`config.mk`:
```
export PLATFORM = ihp-sg13g2
export DESIGN_NAME = input_peripheral
export DESIGN_NICKNAME = d
export VERILOG_FILES = /design/src/rtl/input_peripheral.sv
export SDC_FILE = /design/constraint.sdc
export NUM_CORES = 1
export LEC_CHECK = 0
export ABC_CLOCK_PERIOD_IN_PS = 3400
export BUFFER_PORTS_ARGS = -buffer_cell sg13g2_buf_4
export CAP_MARGIN = 10
export CORE_MARGIN = 20
export CORE_UTILIZATION = 40
export DETAILED_ROUTE_END_ITERATION = 10
export GPL_ROUTABILITY_DRIVEN = 0
export PLACE_DENSITY_LB_ADDON = 0.12
export SYNTH_ARGS = -nofsm -noshare
export SYNTH_HDL_FRONTEND = slang
export SYNTH_SLANG_ARGS = --single-unit
```
`constraint.sdc`:
```
create_clock -name clk_i -period 3.4 [get_ports clk_i]
set_input_delay 0.51 -clock clk_i [delete_from_list [all_inputs] [get_ports clk_i]]
set_output_delay 0.51 -clock clk_i [all_outputs]
set_load 0.05 [all_outputs]
```
`src/rtl/input_peripheral.sv`:
```
// Memory-mapped input peripheral: synchronises switches and buttons, debounces
// the buttons, latches press events (write-1-to-clear) and counts presses.
module input_peripheral #(
    parameter int DEBOUNCE_CYCLES = 50000
) (
    input  logic        clk_i,
    input  logic        rst_ni,
    input  logic        st_en_i,
    input  logic [11:0] addr_i,
    input  logic [31:0] st_data_i,
    input  logic [16:0] io_sw_i,
    input  logic [3:0]  io_btn_i,
    output logic [31:0] ld_data_o
);

    localparam int               CNT_W    = $clog2(DEBOUNCE_CYCLES);
    localparam logic [CNT_W-1:0] CNT_MAX  = CNT_W'(DEBOUNCE_CYCLES - 1);
    localparam logic [CNT_W-1:0] CNT_ZERO = {CNT_W{1'b0}};
    localparam logic [CNT_W-1:0] CNT_ONE  = CNT_W'(1);
    localparam logic [11:0]      ADDR_SW   = 12'h900;
    localparam logic [11:0]      ADDR_BTN  = 12'h910;
    localparam logic [11:0]      ADDR_EDGE = 12'h920;
    localparam logic [11:0]      ADDR_CNT  = 12'h930;

    function automatic logic [2:0] popcount4(input logic [3:0] v);
        popcount4 = {2'b00, v[0]} + {2'b00, v[1]} + {2'b00, v[2]} + {2'b00, v[3]};
    endfunction

    logic [16:0]      sw_sync1_q;
    logic [16:0]      sw_sync2_q;
    logic [3:0]       btn_sync1_q;
    logic [3:0]       btn_sync2_q;
    logic [3:0]       btn_press_s;
    logic [3:0]       btn_db_q;
    logic [3:0]       btn_db_d;
    logic [CNT_W-1:0] cnt_q [4];
    logic [CNT_W-1:0] cnt_d [4];
    logic [3:0]       press_s;
    logic [2:0]       press_num_s;
    logic [3:0]       edge_clr_s;
    logic [3:0]       edge_q;
    logic [3:0]       edge_d;
    logic [15:0]      press_cnt_q;
    logic [15:0]      press_cnt_d;
    logic             unused_s;

    assign unused_s    = ^st_data_i[31:4];
    assign btn_press_s = ~btn_sync2_q;

    // Two-flop synchronisers; buttons idle high (released)
    always_ff @(posedge clk_i or negedge rst_ni) begin
        if (!rst_ni) begin
            sw_sync1_q  <= 17'd0;
            sw_sync2_q  <= 17'd0;
            btn_sync1_q <= 4'hF;
            btn_sync2_q <= 4'hF;
        end else begin
            sw_sync1_q  <= io_sw_i;
            sw_sync2_q  <= sw_sync1_q;
            btn_sync1_q <= io_btn_i;
            btn_sync2_q <= btn_sync1_q;
        end
    end

    // Debounce: a level is accepted after DEBOUNCE_CYCLES differing samples in a row
    always_comb begin
        btn_db_d = btn_db_q;
        press_s  = 4'b0000;
        for (int i = 0; i < 4; i++) begin
            if (btn_press_s[i] == btn_db_q[i]) begin
                cnt_d[i] = CNT_ZERO;
            end else if (cnt_q[i] == CNT_MAX) begin
                cnt_d[i]    = CNT_ZERO;
                btn_db_d[i] = ~btn_db_q[i];
                press_s[i]  = ~btn_db_q[i];
            end else begin
                cnt_d[i] = cnt_q[i] + CNT_ONE;
            end
        end
    end

    // Edge register (set beats clear) and press counter (store reloads with this cycle's presses)
    always_comb begin
        press_num_s = popcount4(press_s);
        if (st_en_i && (addr_i == ADDR_EDGE)) begin
            edge_clr_s = st_data_i[3:0];
        end else begin
            edge_clr_s = 4'b0000;
        end
        edge_d = (edge_q & ~edge_clr_s) | press_s;
        if (st_en_i && (addr_i == ADDR_CNT)) begin
            press_cnt_d = {13'd0, press_num_s};
        end else begin
            press_cnt_d = press_cnt_q + {13'd0, press_num_s};
        end
    end

    // State registers for debounce, events and counter
    always_ff @(posedge clk_i or negedge rst_ni) begin
        if (!rst_ni) begin
            btn_db_q    <= 4'b0000;
            edge_q      <= 4'b0000;
            press_cnt_q <= 16'd0;
            for (int i = 0; i < 4; i++) begin
                cnt_q[i] <= CNT_ZERO;
            end
        end else begin
            btn_db_q    <= btn_db_d;
            edge_q      <= edge_d;
            press_cnt_q <= press_cnt_d;
            for (int i = 0; i < 4; i++) begin
                cnt_q[i] <= cnt_d[i];
            end
        end
    end

    // Combinational read mux
    always_comb begin
        ld_data_o = 32'h0000_0000;
        case (addr_i)
            ADDR_SW:   ld_data_o = {15'd0, sw_sync2_q};
            ADDR_BTN:  ld_data_o = {28'd0, btn_db_q};
            ADDR_EDGE: ld_data_o = {28'd0, edge_q};
            ADDR_CNT:  ld_data_o = {16'd0, press_cnt_q};
            default:   ld_data_o = 32'h0000_0000;
        endcase
    end

endmodule

```
## Word-level counts from Yosys, hierarchy flattened

Index checks and enable logic that the tools add are counted.

- $add $sub $neg: 8
- Equality and inequality tests: 12
- Multiplexer cells: 19
- Bitwise gates (word level): 12
- Reductions and logical operators: 6

Operators with widths:

| cell | number |
|---|---|
| 16-bit two-way mux | 9 |
| 17-bit case mux with 4 select lines | 1 |
| 16-bit by 1-bit adder with 16-bit output (second input constant) | 4 |
| 16-bit equality test (second input constant) | 4 |
| 12-bit equality test (second input constant) | 4 |
| 16-bit by 3-bit adder with 16-bit output | 1 |
| 1-bit two-way mux | 8 |
| 1-bit inverter | 8 |
| 4-bit inverter | 2 |
| 2-bit AND reduction | 4 |
| 4-bit bitwise AND | 1 |
| 1-bit equality test | 4 |
| 4-bit two-way mux | 1 |
| 4-bit OR | 1 |
| 2-bit by 1-bit adder with 3-bit output | 1 |
| 3-bit by 1-bit adder with 3-bit output | 1 |
| 1-bit by 1-bit adder with 2-bit output | 1 |
| 1-bit logical AND | 2 |

- Bits in registers: 130
- Input port bits: 68
- Output and inout bits: 32
- Word-level logic and storage cells: 71

## Logic depth before layout (Yosys ltp)

Gate-level depths: netlist (run 1).

- Word-level depth: 8
- Mapped depth: 12
- Mapped depth without buffers: 8

## Least setup slack after synthesis (run 1)

No wires, ideal clock.

- Path type: input to output
- Start point: input port addr_i[0]
- End point: output port ld_data_o[10]
- Arrival time: 1771 ps
- Data required time: 2890 ps
- Path slack: 1119 ps
- Stages: 7
- Buffers on the path: 1
- Cell sequence: or4_1 nor3_1 nand4_1 nor3_1 buf_1 a22oi_1 inv_1

- Longest elaborated chain between the ends: 2
- Elaborated cells between the ends (all ways): 5
- Classes of those cells: 4 x eq/ne; 1 x mux

Ends and longest elaborated chain:

| element | line | RTL |
|---|---|---|
| start, declared | 9 | `input logic [11:0] addr_i,` |
| 12-bit equality test | 120 | `case (addr_i)` |
| 17-bit case mux with 4 select lines (*) | 120 |  |
| end, declared | 13 | `output logic [31:0] ld_data_o` |

Every way passes the cells marked *; elsewhere a longest branch is shown, timed or not.

## Final worst setup path (run 1)

- Start point: input port addr_i[0]
- End point: output port ld_data_o[15]

Same word-level chain as after synthesis.

==> impl_metrics.env, run 1 <==
export IMPL_drt_iter0_drc=161
export IMPL_synth_seq_cells=130
export IMPL_clockBufferDepth=3
export IMPL_hold_class="reg -> reg"
export IMPL_area_delta_synth_final_pct=20.9
export IMPL_p_leak_nw=941
export IMPL_via_count=4231
export IMPL_failed_checks="fanout limit"
export IMPL_postCtsSetupRepairBufs=0
export IMPL_hold_buffers=0
export IMPL_place_ws_ns=0.635
export IMPL_clk_pin_slew_ns=0.02
export IMPL_final_setup_tns_ns=0
export IMPL_critPathBufInv=5
export IMPL_path_cells="buf_4, or4_1, nor3_1, nand4_1, nor3_1, buf_8, buf_2, a22oi_1, inv_1, buf_4"
export IMPL_cts_buffers=49
export IMPL_switchingPower_uw=618
export IMPL_taps=0
export IMPL_finalHoldViolCount=0
export IMPL_arrival_ns=2.24
export IMPL_maxCapViolCount=0
export IMPL_dieArea_um2=42400
export IMPL_ir_worst_vdd_uv=10800
export IMPL_period_minus_slack_ns=2.75
export IMPL_swShare=0.150
export IMPL_diodes=0
export IMPL_ctsResizeCount=0
export IMPL_status="finished with violations"
export IMPL_first_pass_iters=4
export IMPL_h_tree_depth=5
export IMPL_io_pins=100
export IMPL_rsz0062_at_grt="no"
export IMPL_fmaxAchievable_ghz=0.363
export IMPL_ys_seq_area_frac=0.578
export IMPL_start_kind="input port"
export IMPL_drv_fanout=1
export IMPL_finClkSkew_ns=0.0111
export IMPL_power_density_nw_per_um2=309
export IMPL_fin_crit_sh=0.809
export IMPL_root_buffer="buf_8"
export IMPL_first_global_vias=4532
export IMPL_cts_tree="done"
export IMPL_clkSinkCount=130
export IMPL_grt_overflow=0
export IMPL_viasPerCell=5.94
export IMPL_slowest_delay_ns=0.53
export IMPL_cp_required_ns=2.89
export IMPL_yosysWarnings=1
export IMPL_grt_max_degree=17
export IMPL_yosysUniqueCellTypes=31
export IMPL_maxSlewHeadroom=0.773
export IMPL_p_int_mw=3.50
export IMPL_syn_inst=603
export IMPL_placement_io_buffers=56
export IMPL_die_w_um=206
export IMPL_drv_slew=0
export IMPL_die_y_um=206
export IMPL_grt_pass1_wl_mm=29.5
export IMPL_drive_above_1_share=0.157
export IMPL_comb_power_share=0.022
export IMPL_initial_core_util=0.409
export IMPL_tightest_slew_ns=0.569
export IMPL_setup_violations=0
export IMPL_critPathCaptureType="output port"
export IMPL_clock_latency_ns=0.37
export IMPL_avgSynthCellArea_um2=18.3
export IMPL_antenna_found_initial=0
export IMPL_critPathSlowestCell="nor3_1"
export IMPL_drtAntennaViolNets=0
export IMPL_crit_type="in -> out"
export IMPL_fin_util=0.495
export IMPL_rows=43
export IMPL_crit_fanout=8
export IMPL_dp_hpwl_mm=13.6
export IMPL_drc=0
export IMPL_nets=780
export IMPL_wl_per_cell_um=25.8
export IMPL_grt_util_all_layers=0.0610
export IMPL_power_mw=4.12
export IMPL_syn_area_um2=11000
export IMPL_drt_wl_total_mm=18.4
export IMPL_pwr_share_seq=0.506
export IMPL_core_area_um2=26900
export IMPL_ys_flop_type="dfrbpq_1"
export IMPL_crit_family="simple AND/OR/NAND/NOR gates"
export IMPL_finalWorstSetupSlack_ns=0.648
export IMPL_pwr_share_clk=0.472
==> cell usage in the layout (no fill, tap or decap), types with 4 or more instances in the layout <==
cell type	instances
and4_1	8
a221oi_1	6
o21ai_1	6
nor4_1	8
nand2_1	39
nand4_1	11
tielo	15
inv_1	40
and3_1	7
or4_1	6
buf_1	30
nor3_1	15
buf_16	16
buf_8	34
a22oi_1	22
or3_1	4
mux2_1	9
buf_4	56
and2_1	15
nand3_1	31
or2_1	9
nand2b_1	8
xor2_1	25
a21oi_1	11
dfrbpq_1	130
nor2_1	87
a21o_1	10
xnor2_1	45
==> path summary, 6_finish.rpt <==
kind | start | slack, ns | depth (start not counted) | end
max in group asynchronous | rst_ni | 2.24 | 4 | btn_sync1_q[0]
max | addr_i[0] | 0.65 | 10 | ld_data_o[15]
min | sw_sync1_q[1] | 0.19 | 0 | sw_sync2_q[1]
min in group asynchronous | rst_ni | 0.36 | 1 | sw_sync2_q[3]
max reg2reg | cnt_q[9] | 1.00 | 9 | press_cnt_q[15]
min reg2reg | sw_sync1_q[1] | 0.19 | 0 | sw_sync2_q[1]
==> synth_stat cells (all sizes together), types with 9 or more instances <==
cell type	instances	share of area
mux2	9	0.015
buf	46	0.035
a21o	10	0.012
and2	15	0.012
dfrbpq	130	0.58
nor4	10	0.012
nand4	11	0.011
nor3	15	0.012
xnor2	45	0.059
nand3	31	0.026
or2	9	0.0074
inv	38	0.019
nand2	39	0.026
a21oi	11	0.0091
nor2	87	0.057
xor2	25	0.033
and4	9	0.012
a22oi	22	0.022
==> per-layer routing <==
layer   track usage  wire length, um
Metal3        0.100             8120
Metal4            0              157
Metal5            0                0
Metal2        0.150            10100
==> cell families after synthesis <==
kind of cell              synth area share
AOI/OAI and AO/OA                   0.0551
xor gates and xnor gates            0.0922
buffers and inverters               0.0542
DFF                                  0.578
muxes                               0.0148
other                             0.000659
and+or+nand+nor                      0.205
==> final cells by class <==
class,count,area (um2)
clock buffer,49,1500
timing repair buffer,90,1080
inverter,38,207
tie,15,109
fill,1507,13600
sequential,130,6370
clock inverter,2,10.9
multi-input combinational,388,4050
==> per-stage QoR <==
step | hold WS, ns | instance area [um2] | cells
after floorplan | 0.184 | 11100 | 617
after global placement | 0.184 | 11800 | 661
after detailed placement | 0.184 | 11800 | 661
after CTS | 0.186 | 13300 | 712
after global routing | 0.180 | 13300 | 712
final | 0.189 | 13300 | 712
==> registers in the layout, indices dropped and copies added (netlist names) <==
name,flops
btn_db_q,4
btn_sync1_q,4
btn_sync2_q,4
cnt_q,64
edge_q,4
press_cnt_q,16
sw_sync1_q,17
sw_sync2_q,17
==> power by group through the flow <==
stage | clock network, mW | logic (mW) | registers [mW]
3_3_place_gp | 0 | 0.0892 | 2.10
4_1_cts | 1.97 | 0.0917 | 2.09
5_1_grt | 2.05 | 0.100 | 2.09
6_report | 1.94 | 0.0907 | 2.09
3_5_place_dp | 0 | 0.0911 | 2.10
2_1_floorplan | 0 | 0.0410 | 2.10
Power figures use the tool's default switching activity.
==> inputs of run 2 (changes only) <==
--- a/config.mk
+++ b/config.mk
@@ -5,7 +5,8 @@
 export SDC_FILE = /design/constraint.sdc
 export NUM_CORES = 1
 export LEC_CHECK = 0
-export ABC_CLOCK_PERIOD_IN_PS = 3400
+export ABC_AREA = 1
+export ABC_CLOCK_PERIOD_IN_PS = 2310
 export BUFFER_PORTS_ARGS = -buffer_cell sg13g2_buf_4
 export CAP_MARGIN = 10
 export CORE_MARGIN = 20
==> constraint.sdc (replaced) <==
create_clock -name clk_i -period 2.31 [get_ports clk_i]
set_input_delay 0.3465 -clock clk_i [delete_from_list [all_inputs] [get_ports clk_i]]
set_output_delay 0.3465 -clock clk_i [all_outputs]
set_load 0.05 [all_outputs]
==> run 2 against run 1 <==
Compared with the run above:
- clock power rose by 47%
- critical path type is now reg -> reg
- sequential power grew 46%
- final cell count up 18%
- sequential cell count unchanged
- first-iteration DRC count decreased by 1.9%
- largest power group unchanged
- sequential share of layout area shrank 0.96 points
- synthesized cell count rose by 12%
- the run still ends with fanout limit unresolved
- routed wire length grew 1.4%
- hold slack got worse by 0.12 ns
==> impl_metrics.env, run 2 <==
export IMPL_wl_metal3_mm=8.35
export IMPL_comb_power_share=0.023
export IMPL_die_y_um=204
export IMPL_tightest_slew_ns=0.285
export IMPL_crit_family="simple AND/OR/NAND/NOR gates"
export IMPL_path_depth=20
export IMPL_swShare=0.150
export IMPL_rr_worst_depth=20
export IMPL_synth_seq_cells=130
export IMPL_critPathLaunch="cnt_q[48]"
export IMPL_clockBufferDepth=3
export IMPL_die_w_um=204
export IMPL_slowest_delay_ns=0.20
export IMPL_mostFrequentLayoutCell="dfrbpq_1"
export IMPL_hold_buffers=0
export IMPL_period_minus_slack_ns=2.24
export IMPL_finalWorstSetupSlack_ns=0.0732
export IMPL_rows=42
export IMPL_first_global_vias=4816
export IMPL_drc=0
export IMPL_critPathSlowestCell="nand4_1"
export IMPL_cp_required_ns=2.56
export IMPL_crit_fanout=5
export IMPL_fmaxAchievable_ghz=0.447
export IMPL_pwr_share_clk=0.472
export IMPL_cp_common_cell="nand2_2"
export IMPL_yosysUniqueCellTypes=31
export IMPL_clk_pin_slew_ns=0.02
export IMPL_path_cells="nand2_2, nor3_2, nand4_1, nand2_1, nand3_1, and2_1, nand2_2, nand2_2, nor2_2, a21oi_2, nor2b_2, nor2b_2, nor3_2, nand4_1, buf_2, nor3_2, buf_1, nand2_2, nand2_2, and3_1"
export IMPL_synth_top_area_cell="dfrbpq_1"
export IMPL_synth_most_common_cell="dfrbpq_1"
export IMPL_r2r_start="cnt_q[48]"
export IMPL_clkSinkCount=130
export IMPL_top_register="cnt_q"
export IMPL_wl_metal2_mm=9.73
export IMPL_avgSynthCellArea_um2=16.0
export IMPL_place_ws_ns=-0.00763
export IMPL_most_common_layout_cells="dfrbpq_1 (119), nor2_1 (105), inv_1 (101)"
export IMPL_power_density_nw_per_um2=444
export IMPL_drv_slew=0
export IMPL_placement_io_buffers=56
export IMPL_drt_wl_total_mm=18.6
export IMPL_finClkSkew_ns=0.00430
export IMPL_maxSlewHeadroom=0.886
export IMPL_fin_crit_sh=0.968
export IMPL_fin_util=0.525
export IMPL_ys_seq_area_frac=0.593
export IMPL_antenna_found_initial=0
export IMPL_status="finished with violations"
export IMPL_cts_buffers=49
export IMPL_finalHoldViolCount=0
export IMPL_drt_iter0_drc=158
export IMPL_taps=0
export IMPL_clock_latency_ns=0.37
export IMPL_drive_above_1_share=0.198
export IMPL_cts_tree="done"
export IMPL_synth_top_area_frac=0.593
export IMPL_syn_inst=673
export IMPL_reg_largest_list="cnt_q x64, sw_sync1_q x17, sw_sync2_q x17"
export IMPL_maxCapViolCount=0
export IMPL_p_int_mw=5.15
export IMPL_synthTopCellsByCount="dfrbpq_1 (130), nor2_1 (113), inv_1 (100)"
export IMPL_viasPerCell=5.62
export IMPL_rsz0062_at_grt="yes"
export IMPL_grt_overflow=0
export IMPL_failed_checks="fanout limit"
export IMPL_setup_violations=0
export IMPL_wl_metal4_um=539
export IMPL_crit_type="reg -> reg"
export IMPL_h_tree_depth=5
export IMPL_yosysWarnings=1
export IMPL_grt_util_all_layers=0.0608
export IMPL_drv_fanout=1
export IMPL_hold_depth=1
export IMPL_io_pins=100
export IMPL_core_area_um2=26000
export IMPL_grt_max_degree=17
export IMPL_worstHoldStart="io_sw_i[0]"
export IMPL_ys_flop_type="dfrbpq_1"
export IMPL_pwr_share_seq=0.505
export IMPL_dp_hpwl_mm=14.0
export IMPL_first_pass_iters=5
export IMPL_hold_class="in -> reg"
export IMPL_area_delta_synth_final_pct=26.9
export IMPL_start_kind="flop"
export IMPL_wl_per_cell_um=22.2
export IMPL_critPathBufInv=2
export IMPL_ir_worst_vdd_uv=14200
export IMPL_arrival_ns=2.48
export IMPL_synth_area_top_cells="dfrbpq_1 (59%), nor2_1 (7.6%), nand2_1 (6.3%)"
export IMPL_grt_pass1_wl_mm=29.9
export IMPL_dieArea_um2=41600
export IMPL_p_leak_nw=863
export IMPL_critPathCaptureType="flop"
export IMPL_nets=908
export IMPL_syn_area_um2=10700
export IMPL_drtAntennaViolNets=0
export IMPL_initial_core_util=0.414
export IMPL_via_count=4723
export IMPL_largest_reg_flops=64
export IMPL_root_buffer="buf_8"
export IMPL_diodes=0
export IMPL_switchingPower_uw=910
-- run 2: changes by cell type in the layout (fill, tap and decap cells not counted), moves of 18 or more --
cell / previous run / this run
nor2_1: 87 / 105
xnor2_1: 45 / 5
inv_1: 40 / 101
nor3_1: 15 / 72
buf_1: 30 / 63
xor2_1: 25 / 6
nand2_1: 39 / 87
-- run 2: cells by family (layout without fill, tap and decap cells) --
group,count (synthesis),after routing,synth area share
and+or+nand+nor,367,367,0.287
DFF,130,130,0.593
buffers and inverters,124,277,0.0675
AOI/OAI and AO/OA,39,39,0.0359
xor gates and xnor gates,11,11,0.0149
other,1,15,0.000675
muxes,1,1,0.00169
-- run 2: area by class of cell --
class	count	area [um2]
clock buffers	49	1500
clock inverters	2	10.9
fillers	1447	12300
inverters	101	553
multi-input cells	418	3750
flip-flops and latches	130	6390
tie cells	15	109
repair buffers	125	1330
-- run 2: per-layer routing --
layer,vias up,part of all wire,global-route usage
Metal1,2562,-,-
Metal2,2080,0.52,0.148
Metal3,81,0.45,0.100
Metal4,0,0.029,0
Metal5,-,0,0
-- run 2: stage by stage --
step | power (mW) | cell area (um2) | std cells | hold slack (ns) | setup TNS, ns
floorplan | 3.14 | 10900 | 687 | 0.184 | 0
global placement | 3.22 | 11800 | 764 | 0.185 | 0
detailed placement | 3.22 | 11800 | 764 | 0.184 | -0.00763
CTS | 6.10 | 13300 | 816 | 0.0408 | 0
global route | 6.22 | 13600 | 840 | 0.0326 | -0.474
finish | 6.06 | 13600 | 840 | 0.0668 | 0
-- run 2: power by group through the flow --
stage / clock network (mW) / logic (mW) / registers (mW)
after floorplan: 0 / 0.0590 / 3.08
after global placement: 0 / 0.137 / 3.08
after detailed placement: 0 / 0.139 / 3.08
after CTS: 2.90 / 0.139 / 3.06
after global routing: 3.00 / 0.155 / 3.06
final: 2.86 / 0.140 / 3.06
-- run 2: what timing repair did --
item | in CTS | in global routing
setup endpoints to repair | 1 | 9
endpoints found under the hold margin | 0 | 0
resized for setup | 0 | 36
setup buffers | 1 | 24
pin swaps | 0 | 23
-- run 2: worst paths after layout --
path	end	slack, ns
max in group asynchronous	cnt_q[49]	1.46
worst max register to register	press_cnt_q[14]	0.07
worst max-delay path	press_cnt_q[14]	0.07
worst min register to register	sw_sync2_q[14]	0.19
worst min-delay path	sw_sync1_q[0]	0.07
min in group asynchronous	cnt_q[33]	0.30
